File: config.mk
export PLATFORM = asap7
export DESIGN_NAME = lsu_core
export DESIGN_NICKNAME = d
export VERILOG_FILES = /design/src/rtl/lsu_core.sv
export SDC_FILE = /design/constraint.sdc
export NUM_CORES = 1
export LEC_CHECK = 0
export ABC_AREA = 1
export BUFFER_PORTS_ARGS = -buffer_cell BUFx3_ASAP7_75t_R
export CORE_UTILIZATION = 54
export CORNER = TC
export CTS_BUF_LIST = BUFx2_ASAP7_75t_R BUFx4_ASAP7_75t_R BUFx8_ASAP7_75t_R
export CTS_CLUSTER_DIAMETER = 10
export DETAILED_ROUTE_END_ITERATION = 12
export PLACE_DENSITY = 0.85
export SETUP_SLACK_MARGIN = 2.0
export SYNTH_ARGS = -nofsm -noshare
export SYNTH_HDL_FRONTEND = slang
export SYNTH_SLANG_ARGS = --single-unit
File: constraint.sdc
# times in ps, capacitances in fF
create_clock -name clk -period 460 [get_ports clk]
set_input_delay 69 -clock clk [delete_from_list [all_inputs] [get_ports clk]]
set_output_delay 69 -clock clk [all_outputs]
set_load 10 [all_outputs]
File: src/rtl/lsu_core.sv
// Load/store unit owning the 16-bit memory bus: arbitrates RMW write-backs over
// scheduler loads/stores, returns load data with a register tag, and aborts stalled transfers.
module lsu_core #(
  parameter int TAG_W       = 4,
  parameter int MEM_TIMEOUT = 64
) (
  input  logic             clk,
  input  logic             a_rst,
  input  logic             sched_req,
  input  logic             sched_we,
  input  logic [15:0]      sched_addr,
  input  logic [15:0]      sched_data,
  input  logic [TAG_W-1:0] sched_tag,
  output logic             sched_ack,
  input  logic             rmw_data_rdy,
  input  logic [15:0]      rmw_addr,
  input  logic [15:0]      rmw_data,
  input  logic             rmw_deny_op,
  output logic             rmw_ack,
  output logic             mem_req,
  output logic             mem_we,
  output logic [15:0]      mem_addr,
  output logic [15:0]      mem_data_out,
  input  logic             mem_rdy,
  input  logic [15:0]      mem_data_in,
  output logic             rf_wr,
  output logic [TAG_W-1:0] rf_wr_tag,
  output logic [15:0]      rf_wr_data,
  output logic             bus_err,
  output logic             busy
);

  typedef enum logic [1:0] {IDLE = 2'd0, READ = 2'd1, WRITE = 2'd2} state_t;

  localparam logic [7:0] WD_LAST = 8'(MEM_TIMEOUT - 1);

  state_t           state_q, state_d;
  logic [15:0]      addr_q, addr_d;
  logic [15:0]      wdata_q, wdata_d;
  logic [TAG_W-1:0] tag_q, tag_d;
  logic [7:0]       wd_q, wd_d;
  logic             guard_q, guard_d;
  logic             rf_wr_q, rf_wr_d;
  logic [TAG_W-1:0] rf_tag_q, rf_tag_d;
  logic [15:0]      rf_data_q, rf_data_d;
  logic             bus_err_q, bus_err_d;
  logic             idle, xfer_done, xfer_timeout;

  always_comb begin
    idle         = (state_q == IDLE);
    rmw_ack      = idle & rmw_data_rdy & ~guard_q;
    sched_ack    = idle & sched_req & ~rmw_ack & ~rmw_deny_op;
    mem_req      = ~idle;
    mem_we       = (state_q == WRITE);
    mem_addr     = addr_q;
    mem_data_out = wdata_q;
    busy         = ~idle;
    rf_wr        = rf_wr_q;
    rf_wr_tag    = rf_tag_q;
    rf_wr_data   = rf_data_q;
    bus_err      = bus_err_q;
    xfer_done    = mem_req & mem_rdy;
    xfer_timeout = mem_req & ~mem_rdy & (wd_q == WD_LAST);
  end

  always_comb begin
    state_d   = state_q;
    addr_d    = addr_q;
    wdata_d   = wdata_q;
    tag_d     = tag_q;
    wd_d      = wd_q;
    // Guard survives the write and drops after one IDLE cycle, so an RMW stage
    // still presenting rmw_data_rdy right after completion cannot be re-accepted.
    guard_d   = idle ? 1'b0 : guard_q;
    rf_wr_d   = 1'b0;
    rf_tag_d  = rf_tag_q;
    rf_data_d = rf_data_q;
    bus_err_d = 1'b0;
    case (state_q)
      IDLE: begin
        if (rmw_ack) begin
          addr_d  = rmw_addr;
          wdata_d = rmw_data;
          wd_d    = 8'd0;
          guard_d = 1'b1;
          state_d = WRITE;
        end else if (sched_ack) begin
          addr_d  = sched_addr;
          wdata_d = sched_we ? sched_data : 16'd0;
          tag_d   = sched_tag;
          wd_d    = 8'd0;
          state_d = sched_we ? WRITE : READ;
        end
      end
      READ, WRITE: begin
        if (xfer_done) begin
          state_d = IDLE;
          if (state_q == READ) begin
            rf_wr_d   = 1'b1;
            rf_tag_d  = tag_q;
            rf_data_d = mem_data_in;
          end
        end else if (xfer_timeout) begin
          state_d   = IDLE;
          bus_err_d = 1'b1;
        end else begin
          wd_d = wd_q + 8'd1;
        end
      end
      default: state_d = IDLE;
    endcase
  end

  always_ff @(posedge clk or posedge a_rst) begin
    if (a_rst) begin
      state_q   <= IDLE;
      addr_q    <= '0;
      wdata_q   <= '0;
      tag_q     <= '0;
      wd_q      <= '0;
      guard_q   <= 1'b0;
      rf_wr_q   <= 1'b0;
      rf_tag_q  <= '0;
      rf_data_q <= '0;
      bus_err_q <= 1'b0;
    end else begin
      state_q   <= state_d;
      addr_q    <= addr_d;
      wdata_q   <= wdata_d;
      tag_q     <= tag_d;
      wd_q      <= wd_d;
      guard_q   <= guard_d;
      rf_wr_q   <= rf_wr_d;
      rf_tag_q  <= rf_tag_d;
      rf_data_q <= rf_data_d;
      bus_err_q <= bus_err_d;
    end
  end

endmodule

==> results of run 1 <==
-- final cells by class --
class	instances	share of cell area
well taps	74	0.02923
clock inverters	5	0.005728
inverters	75	0.04701
repair buffers	154	0.1825
multi-input cells	226	0.3281
clock buffers	11	0.01225
tie cells	69	0.04088
flip-flops and latches	69	0.3543
-- sequential cells by signal (all words and copies together) (netlist names) --
register	count
rf_wr_tag	4
rf_wr_data	16
guard_q	1
rf_wr	1
state_q	2
mem_addr	16
bus_err	1
tag_q	4
mem_data_out	16
wd_q	8
-- power breakdown --
part | total [mW] | switching (mW) | internal [mW]
combinational | 0.833 | 0.565 | 0.269
clock | 0.101 | 0.0666 | 0.0342
sequential | 0.339 | 0.0529 | 0.287
total | 1.27 | 0.684 | 0.589
-- cell families after synthesis --
group | synth area share
XOR/XNOR | 0.002822
AND/OR/NAND/NOR | 0.1801
flip-flops | 0.4602
AO/OA/AOI/OAI | 0.2429
other | 0.0007696
buffers and inverters | 0.1131
-- worst min path at each step --
| stage | endpoint | slack, ps | cells past startpoint |
|---|---|---|---|
| finish | mem_addr[10] | 15 | 3 |
| global route | mem_addr[12] | 9 | 3 |
| CTS | mem_addr[12] | 14 | 3 |
| detailed placement | mem_addr[6] | 57 | 1 |
| global placement | mem_addr[3] | 57 | 1 |
| floorplan | mem_addr[14] | 56 | 1 |
-- cells in the mapped netlist, drive strengths merged --
cell,instances,area (um^2)
AND4,2,0.2041
OAI21,43,5.016
TIEHI,1,0.04374
AO21,41,3.630
OR3,1,0.08748
AND3,3,0.2624
NAND2,27,2.770
AOI22,7,1.021
INV,75,3.455
DFFASRHQN,69,26.16
OAI22,9,1.312
AND2,17,1.487
XNOR2,1,0.1604
AOI21,19,2.216
NOR3,1,0.1604
NOR2,38,3.499
BUF,24,2.974
OA21,6,0.6124
NAND3,11,1.764
-- worst max-delay path: stages, from the launching register on --
cell and delay (ps):
DFFASRHQNx1 87, NAND2x2 32, INVx3 20, AND4x1 69
BUFx3 47
-- stage by stage --
step	cell area, um^2	hold WS, ps
after floorplan	59.81	55.83
after global placement	72.49	57.45
after detailed placement	72.49	57.42
after CTS	73.82	13.71
after global routing	73.82	9.144
final	73.82	15.49
-- per-layer routing --
metal	vias up	GRT usage	wire length, um
M3	288	0.1795	518
M2	2139	0.2074	391
M5	0	0.04229	75
M1	1598	-	-
M7	-	0	0
M6	0	0	0
M4	79	0.05052	157
==> flow_summary_export.csv, run 1 <==
group,metric,value,unit
outcome,status,"completed",
sta,slew_headroom,0.3320,
floorplan,start_util,0.5574,
hold_path,hp-class,"in -> reg",
setup_path,reg2reg_depth,6,
floorplan,die_area,150.3,um^2
setup_path,timing.critical_path.arrival,323,ps
power_and_ir_drop,leakagePower,50.43,nW
clocking,cts-root-buf,"BUFx2",
clocking,cts_setup_buffers,0,
routing,drc,0,
floorplan,die_h,12.26,um
placed_design,port_buffers,149,
global_route,grt_max_degree,49,
yosys,ys_seq_area_frac,0.4602,
global_route,gr-total-overflow,0,
power_and_ir_drop,finalPower,1.274,mW
setup_path,rr_endpoint,"wd_q[6]",
sta,finalCriticalPeriod,391.9,ps
hold_path,holdCritStartpoint,"sched_addr[10]",
yosys,synth-seq-cells,69,
finish,multi_input_area,24.22,um^2
setup_path,crit_end,"sched_ack",
routing,detail-route-antenna-nets,0,
run,drv_cap,0,
routing,routed_wl,1.142,mm
placed_design,dp_slack,135.6,ps
sta,tightest_slew,213.8,ps
yosys,netlist_area,56.83,um^2
routing,route.vias.total,4104,
sta,slew_viol_final,0,
clocking,cts_tree,"done",
yosys,synth_area_per_cell,0.1439,um^2
sta,setup_tns,0,ps
finish,synthToLayoutAreaGrowth,29.89,%
sta,setup_viol,0,
placed_design,dp.cells,667,
routing,drt-initial-drc-count,64,
floorplan,dieWidth,12.26,um
setup_path,crit_type,"reg -> out",
global_route,first_global_vias,4134,
clocking,cts_buffer_depth,2,
clocking,cts_resized,0,
sta,fin_crit_sh,0.8519,
finish,final_common_cell,"BUFx3",
placed_design,place_congestion,0.5487,
clocking,cts.sinks,69,
routing,routed_via_density,6.009,
finish,drive_gt1_frac,0.3498,
clocking,cts_inserted_buffers,9,
finish,finalNetCount,695,
setup_path,cp-end-kind,"primary output",
finish,layout_common_cells,"BUFx3, INVx1, DFFASRHQNx1, TIEHIx1, OAI21x1",
floorplan,ios,150,
clocking,clk_pin_slew,38,ps
clocking,clock_latency,63,ps
global_route,track_usage,0.09657,
setup_path,reg2reg_from,"state_q[1]",
setup_path,startpoint,"state_q[1]",
sta,fmax,2.552,GHz
placed_design,dp_hpwl,915.3,um
floorplan,coreArea,102.0,um^2
floorplan,rows,37,
finish,fin_cells,683,
finish,diodes,0,
yosys,netlist_instances,395,
clocking,cts.htree.levels,3,
finish,final_util,0.7240,
sta,hold_violations,0,
yosys,ys_warn_count,1,
setup_path,r2r_slack,127,ps
setup_path,critPathRequiredTime,391,ps
finish,regArea,26.16,um^2
global_route,grt_pass1_wl,1.897,mm
setup_path,setup.worst_path.start_class,"register",
clocking,cts_hold_buf,0,
sta,rsz0062_at_grt,"false",
sta,setup_slack,68.14,ps
routing,drt_first_pass_iters,3,
finish,n_fill_cell,519,
yosys,yosysUniqueCellTypes,29,
routing,wl_per_cell,1.672,um
sta,fin_worst_skew,5.296,ps
power_and_ir_drop,powerDensity,17250,nW/um^2
power_and_ir_drop,ir_worst_vdd,7205,uV
setup_path,critPathMaxFanout,8,
Note: power is estimated with default switching activity, not from simulation.
==> run 2: changes to the inputs <==
--- a/config.mk
+++ b/config.mk
@@ -7,12 +7,15 @@
 export LEC_CHECK = 0
 export ABC_AREA = 1
 export BUFFER_PORTS_ARGS = -buffer_cell BUFx3_ASAP7_75t_R
-export CORE_UTILIZATION = 54
+export CAP_MARGIN = 20
+export CELL_PAD_IN_SITES_DETAIL_PLACEMENT = 1
+export CELL_PAD_IN_SITES_GLOBAL_PLACEMENT = 2
+export CORE_UTILIZATION = 36
 export CORNER = TC
 export CTS_BUF_LIST = BUFx2_ASAP7_75t_R BUFx4_ASAP7_75t_R BUFx8_ASAP7_75t_R
 export CTS_CLUSTER_DIAMETER = 10
 export DETAILED_ROUTE_END_ITERATION = 12
-export PLACE_DENSITY = 0.85
+export PLACE_DENSITY = 0.88
 export SETUP_SLACK_MARGIN = 2.0
 export SYNTH_ARGS = -nofsm -noshare
 export SYNTH_HDL_FRONTEND = slang
==> flow_summary_export.csv, run 2 (synthesis gave the netlist of run 1 again) <==
group,metric,value,unit
power_and_ir_drop,ir_worst_vdd,2926,uV
setup_path,crit_top_cell,"BUFx3",
floorplan,die_h,14.56,um
floorplan,coreArea,155.6,um^2
sta,setup_tns,0,ps
placed_design,dp_hpwl,1.049,mm
sta,fin_worst_skew,3.916,ps
sta,fin_crit_sh,0.8422,
setup_path,path_cells,"NAND2x2 -> INVx3 -> AND4x1 -> BUFx3 -> BUFx3",
finish,finalNetCount,695,
finish,layout_common_cells,"BUFx3, INVx1, DFFASRHQNx1, TIEHIx1, OAI21x1",
setup_path,cp-end-kind,"primary output",
finish,regArea,26.16,um^2
power_and_ir_drop,leakagePower,50.89,nW
clocking,clock_latency,63,ps
global_route,gr-total-overflow,0,
sta,rsz0062_at_grt,"false",
hold_path,min_path_cells,3,
routing,route.vias.total,4065,
hold_path,hp-class,"in -> reg",
routing,routed_via_density,5.799,
global_route,first_global_vias,4262,
routing,drc,0,
global_route,grt_max_degree,42,
power_and_ir_drop,power_frac_seq,0.264,
routing,drt_first_pass_iters,3,
finish,design_area,74.61,um^2
power_and_ir_drop,swShare,0.5313,
clocking,clk_pin_slew,24,ps
setup_path,critPathRequiredTime,391,ps
power_and_ir_drop,powerDensity,17340,nW/um^2
routing,routed_wl,1.332,mm
clocking,cts.sinks,69,
setup_path,setup.worst_path.start_class,"register",
placed_design,place_congestion,0.5597,
sta,finalCriticalPeriod,387.4,ps
power_and_ir_drop,p_comb_frac,0.647,
floorplan,dieWidth,14.56,um
clocking,cts_buffer_depth,2,
floorplan,ios,150,
clocking,cts_resized,0,
clocking,cts-root-buf,"BUFx4",
clocking,cts_tree,"done",
global_route,grt_pass1_wl,2.134,mm
setup_path,worst_path_max_delay_cell,"DFFASRHQNx1",
placed_design,place_area,73.02,um^2
finish,final_common_cell,"BUFx3",
global_route,track_usage,0.08017,
routing,drt-initial-drc-count,78,
routing,wl_per_cell,1.900,um
power_and_ir_drop,finalPower,1.294,mW
sta,fmax,2.581,GHz
setup_path,timing.critical_path.arrival,318,ps
setup_path,reg2reg_depth,5,
routing,detail-route-antenna-nets,0,
placed_design,port_buffers,149,
floorplan,die_area,212.1,um^2
clocking,cts_inserted_buffers,9,
sta,tightest_slew,169.4,ps
run,drv_cap,0,
clocking,cts_setup_buffers,0,
floorplan,start_util,0.3653,
finish,multi_input_area,24.22,um^2
clocking,cts_hold_buf,0,
power_and_ir_drop,clockPowerShare,0.089,
sta,slew_headroom,0.4707,
floorplan,rows,46,
finish,diodes,0,
sta,hold-worst-slack,20.59,ps
finish,synthToLayoutAreaGrowth,31.27,%
setup_path,crit_type,"reg -> out",
sta,hold_violations,0,
finish,n_fill_cell,1092,
power_and_ir_drop,p_sw,687.4,uW
clocking,cts.htree.levels,3,
sta,setup_viol,0,
setup_path,max_stage_delay,83,ps
outcome,status,"completed",
finish,drive_gt1_frac,0.3498,
power_and_ir_drop,intPower,606.4,uW
setup_path,critPathMaxFanout,15,
sta,slew_viol_final,0,
run 2: power by group through the flow:
stage               logic (mW)  clock network (mW)  registers (mW)
global route             0.870               0.125           0.347
global placement         0.835                   0           0.345
CTS                      0.845               0.118           0.342
finish                   0.837               0.115           0.341
detailed placement       0.843                   0           0.347
floorplan                0.707                   0           0.340
run 2: worst max-delay path: cells and delay by family, from the launching register on:
family	cells	cell delay [ps]
and+or+nand+nor	2	66
buffers and inverters	3	101
DFF	1	83
run 2: worst paths after layout:
kind,from,end,slack (ps)
setup / recovery,state_q[1],sched_ack,73
hold / removal,rmw_addr[2],mem_addr[2],21
setup reg to reg,state_q[1],mem_addr[3],126
hold reg to reg,mem_addr[2],mem_addr[2],58
max in group asynchronous,a_rst,state_q[0],299
min in group asynchronous,a_rst,rf_wr_data[1],35
run 2: through the flow:
step	instances	util	worst slack (ps)
2_1_floorplan	463	-	168.7
3_3_place_gp	685	0.4693	132.5
3_5_place_dp	685	0.4693	124.4
4_1_cts	701	0.4795	69.82
5_1_grt	701	0.4795	56.90
6_report	701	0.4795	72.59
run 2: final cells by class:
| type | count | share of cell area |
|---|---|---|
| clock buffer | 11 | 0.01563 |
| clock inverter | 5 | 0.005667 |
| inverter | 75 | 0.04651 |
| sequential | 69 | 0.3506 |
| tie | 69 | 0.04045 |
| tap | 92 | 0.03596 |
| timing repair buffer | 154 | 0.1806 |
| multi-input combinational | 226 | 0.3246 |
run 2: metal layers:
layer	up-vias	track usage	wire, um	share of wire
M4	66	0.04507	170	0.13
M1	1598	-	-	-
M6	0	0	0	0
M2	2175	0.1667	491	0.37
M5	0	0.03563	66	0.050
M3	226	0.1489	604	0.45
M7	-	0	0	0
==> run 3: changes to the inputs <==
--- a/config.mk
+++ b/config.mk
@@ -10,12 +10,12 @@
 export CAP_MARGIN = 20
 export CELL_PAD_IN_SITES_DETAIL_PLACEMENT = 1
 export CELL_PAD_IN_SITES_GLOBAL_PLACEMENT = 2
-export CORE_UTILIZATION = 36
+export CORE_UTILIZATION = 34
 export CORNER = TC
 export CTS_BUF_LIST = BUFx2_ASAP7_75t_R BUFx4_ASAP7_75t_R BUFx8_ASAP7_75t_R
 export CTS_CLUSTER_DIAMETER = 10
 export DETAILED_ROUTE_END_ITERATION = 12
-export PLACE_DENSITY = 0.88
+export PLACE_DENSITY = 0.84
 export SETUP_SLACK_MARGIN = 2.0
 export SYNTH_ARGS = -nofsm -noshare
 export SYNTH_HDL_FRONTEND = slang
==> constraint.sdc (replaced) <==
# times in ps, capacitances in fF
create_clock -name clk -period 390 [get_ports clk]
set_input_delay 58.5 -clock clk [delete_from_list [all_inputs] [get_ports clk]]
set_output_delay 58.5 -clock clk [all_outputs]
set_load 10 [all_outputs]
==> flow_summary_export.csv, run 3 (synthesis gave the netlist of run 1 again) <==
group,metric,value,unit
sta,fmax,2.997,GHz
finish,drive_gt1_frac,0.3519,
sta,setup_viol,0,
floorplan,start_util,0.3485,
run,drv_cap,0,
sta,hold_violations,0,
finish,fin_cells,705,
placed_design,place_congestion,0.5430,
power_and_ir_drop,p_sw,818.7,uW
setup_path,critPathMaxFanout,7,
placed_design,port_buffers,149,
sta,tightest_slew,156.1,ps
clocking,cts_hold_buf,0,
sta,hold-worst-slack,10.08,ps
power_and_ir_drop,swShare,0.5359,
global_route,m2_usage,0.1533,
clocking,cts.sinks,69,
sta,slew_viol_final,0,
floorplan,die_h,14.93,um
power_and_ir_drop,intPower,709.0,uW
placed_design,dp_hpwl,1.047,mm
floorplan,rows,47,
power_and_ir_drop,leakagePower,51.17,nW
global_route,first_global_vias,4292,
global_route,globalRoutem4Util,0.04598,
clocking,cts_tree,"done",
power_and_ir_drop,powerDensity,20360,nW/um^2
clocking,cts_setup_buffers,0,
power_and_ir_drop,clockPowerShare,0.087,
routing,drt_first_pass_iters,2,
sta,setup_tns,0,ps
placed_design,dp.cells,689,
finish,finalNetCount,697,
setup_path,critPathRequiredTime,332,ps
clocking,clk_pin_slew,25,ps
global_route,track_usage,0.07404,
global_route,gr-total-overflow,0,
sta,fin_crit_sh,0.8555,
sta,slew_headroom,0.5122,
clocking,cts-root-buf,"BUFx4",
sta,rsz0062_at_grt,"false",
global_route,grt_pass1_wl,2.138,mm
power_and_ir_drop,p_comb_frac,0.649,
finish,layout_common_cells,"BUFx3, INVx1, DFFASRHQNx1, TIEHIx1, OAI21x1",
floorplan,coreArea,163.1,um^2
finish,synthToLayoutAreaGrowth,32.04,%
setup_path,cp-end-kind,"primary output",
hold_path,hp-class,"in -> reg",
floorplan,ios,150,
finish,diodes,0,
clocking,cts.htree.levels,3,
routing,route.vias.total,4108,
setup_path,crit_type,"reg -> out",
setup_path,worst_path_max_delay_cell,"DFFASRHQNx1",
routing,routed_via_density,5.827,
global_route,grt_use_m3,0.1370,
setup_path,timing.critical_path.arrival,275,ps
finish,final_common_cell,"BUFx3",
power_and_ir_drop,ir_worst_vdd,4005,uV
finish,final_util,0.4601,
routing,routed_wl,1.322,mm
routing,drc,0,
floorplan,dieWidth,14.93,um
routing,drt-initial-drc-count,81,
sta,finalCriticalPeriod,333.6,ps
clocking,clock_latency,63,ps
power_and_ir_drop,power_frac_seq,0.264,
clocking,cts_inserted_buffers,9,
sta,fin_worst_skew,3.882,ps
setup_path,setup.worst_path.start_class,"register",
outcome,status,"completed",
power_and_ir_drop,finalPower,1.528,mW
global_route,grt_max_degree,42,
global_route,top_usage_layer,"M2",
setup_path,max_stage_delay,84,ps
routing,detail-route-antenna-nets,0,
floorplan,die_area,222.8,um^2
routing,wl_per_cell,1.875,um
clocking,cts_buffer_depth,2,
clocking,cts_resized,0,
setup_path,path_cells,"NAND2x2 -> INVx3 -> AND4x1 -> BUFx3",
run 3: worst paths after layout:
check | from | to | slack (ps) | cells after the start
min in group asynchronous | a_rst | rf_wr_data[15] | 24 | 2
worst max-delay path | state_q[1] | sched_ack | 56 | 4
worst min-delay path | rmw_addr[2] | mem_addr[2] | 10 | 3
worst max register to register | state_q[1] | wd_q[6] | 65 | 6
worst min register to register | mem_addr[2] | mem_addr[2] | 57 | 1
max in group asynchronous | a_rst | mem_addr[0] | 257 | 3
run 3: stage by stage:
step / instance area, um^2 / setup slack [ps]
floorplan: 59.81 / 109.2
global placement: 73.31 / 72.68
detailed placement: 73.31 / 61.83
CTS: 75.04 / 52.37
global route: 75.04 / 42.49
finish: 75.04 / 56.37
run 3: final cells by class:
type / instances / area (um^2)
clock inverter: 7 / 0.8165
inverter: 75 / 3.470
sequential: 69 / 26.16
fill: 1130 / 88.05
clock buffer: 9 / 0.9185
tie: 69 / 3.018
timing repair buffer: 156 / 13.71
multi-input combinational: 226 / 24.22
tap: 94 / 2.741
run 3: layer usage:
layer / share of wire / wire length [um]
M2: 0.38 / 508
M6: 0 / 0
M4: 0.12 / 159
M3: 0.45 / 593
M5: 0.045 / 60
M7: 0 / 0
run 3: worst max-delay path, delay by kind of cell, from the launching register on:
kind	cells	cell delay (ps)
buffers and inverters	2	55
and+or+nand+nor	2	70
DFF	1	84
run 3: power groups by stage:
| stage | clock (mW) | combinational [mW] | sequential, mW |
|---|---|---|---|
| 2_1_floorplan | 0 | 0.833 | 0.401 |
| 3_3_place_gp | 0 | 0.989 | 0.407 |
| 5_1_grt | 0.143 | 1.03 | 0.409 |
| 3_5_place_dp | 0 | 1.00 | 0.409 |
| 4_1_cts | 0.136 | 1.00 | 0.403 |
| 6_report | 0.133 | 0.992 | 0.403 |
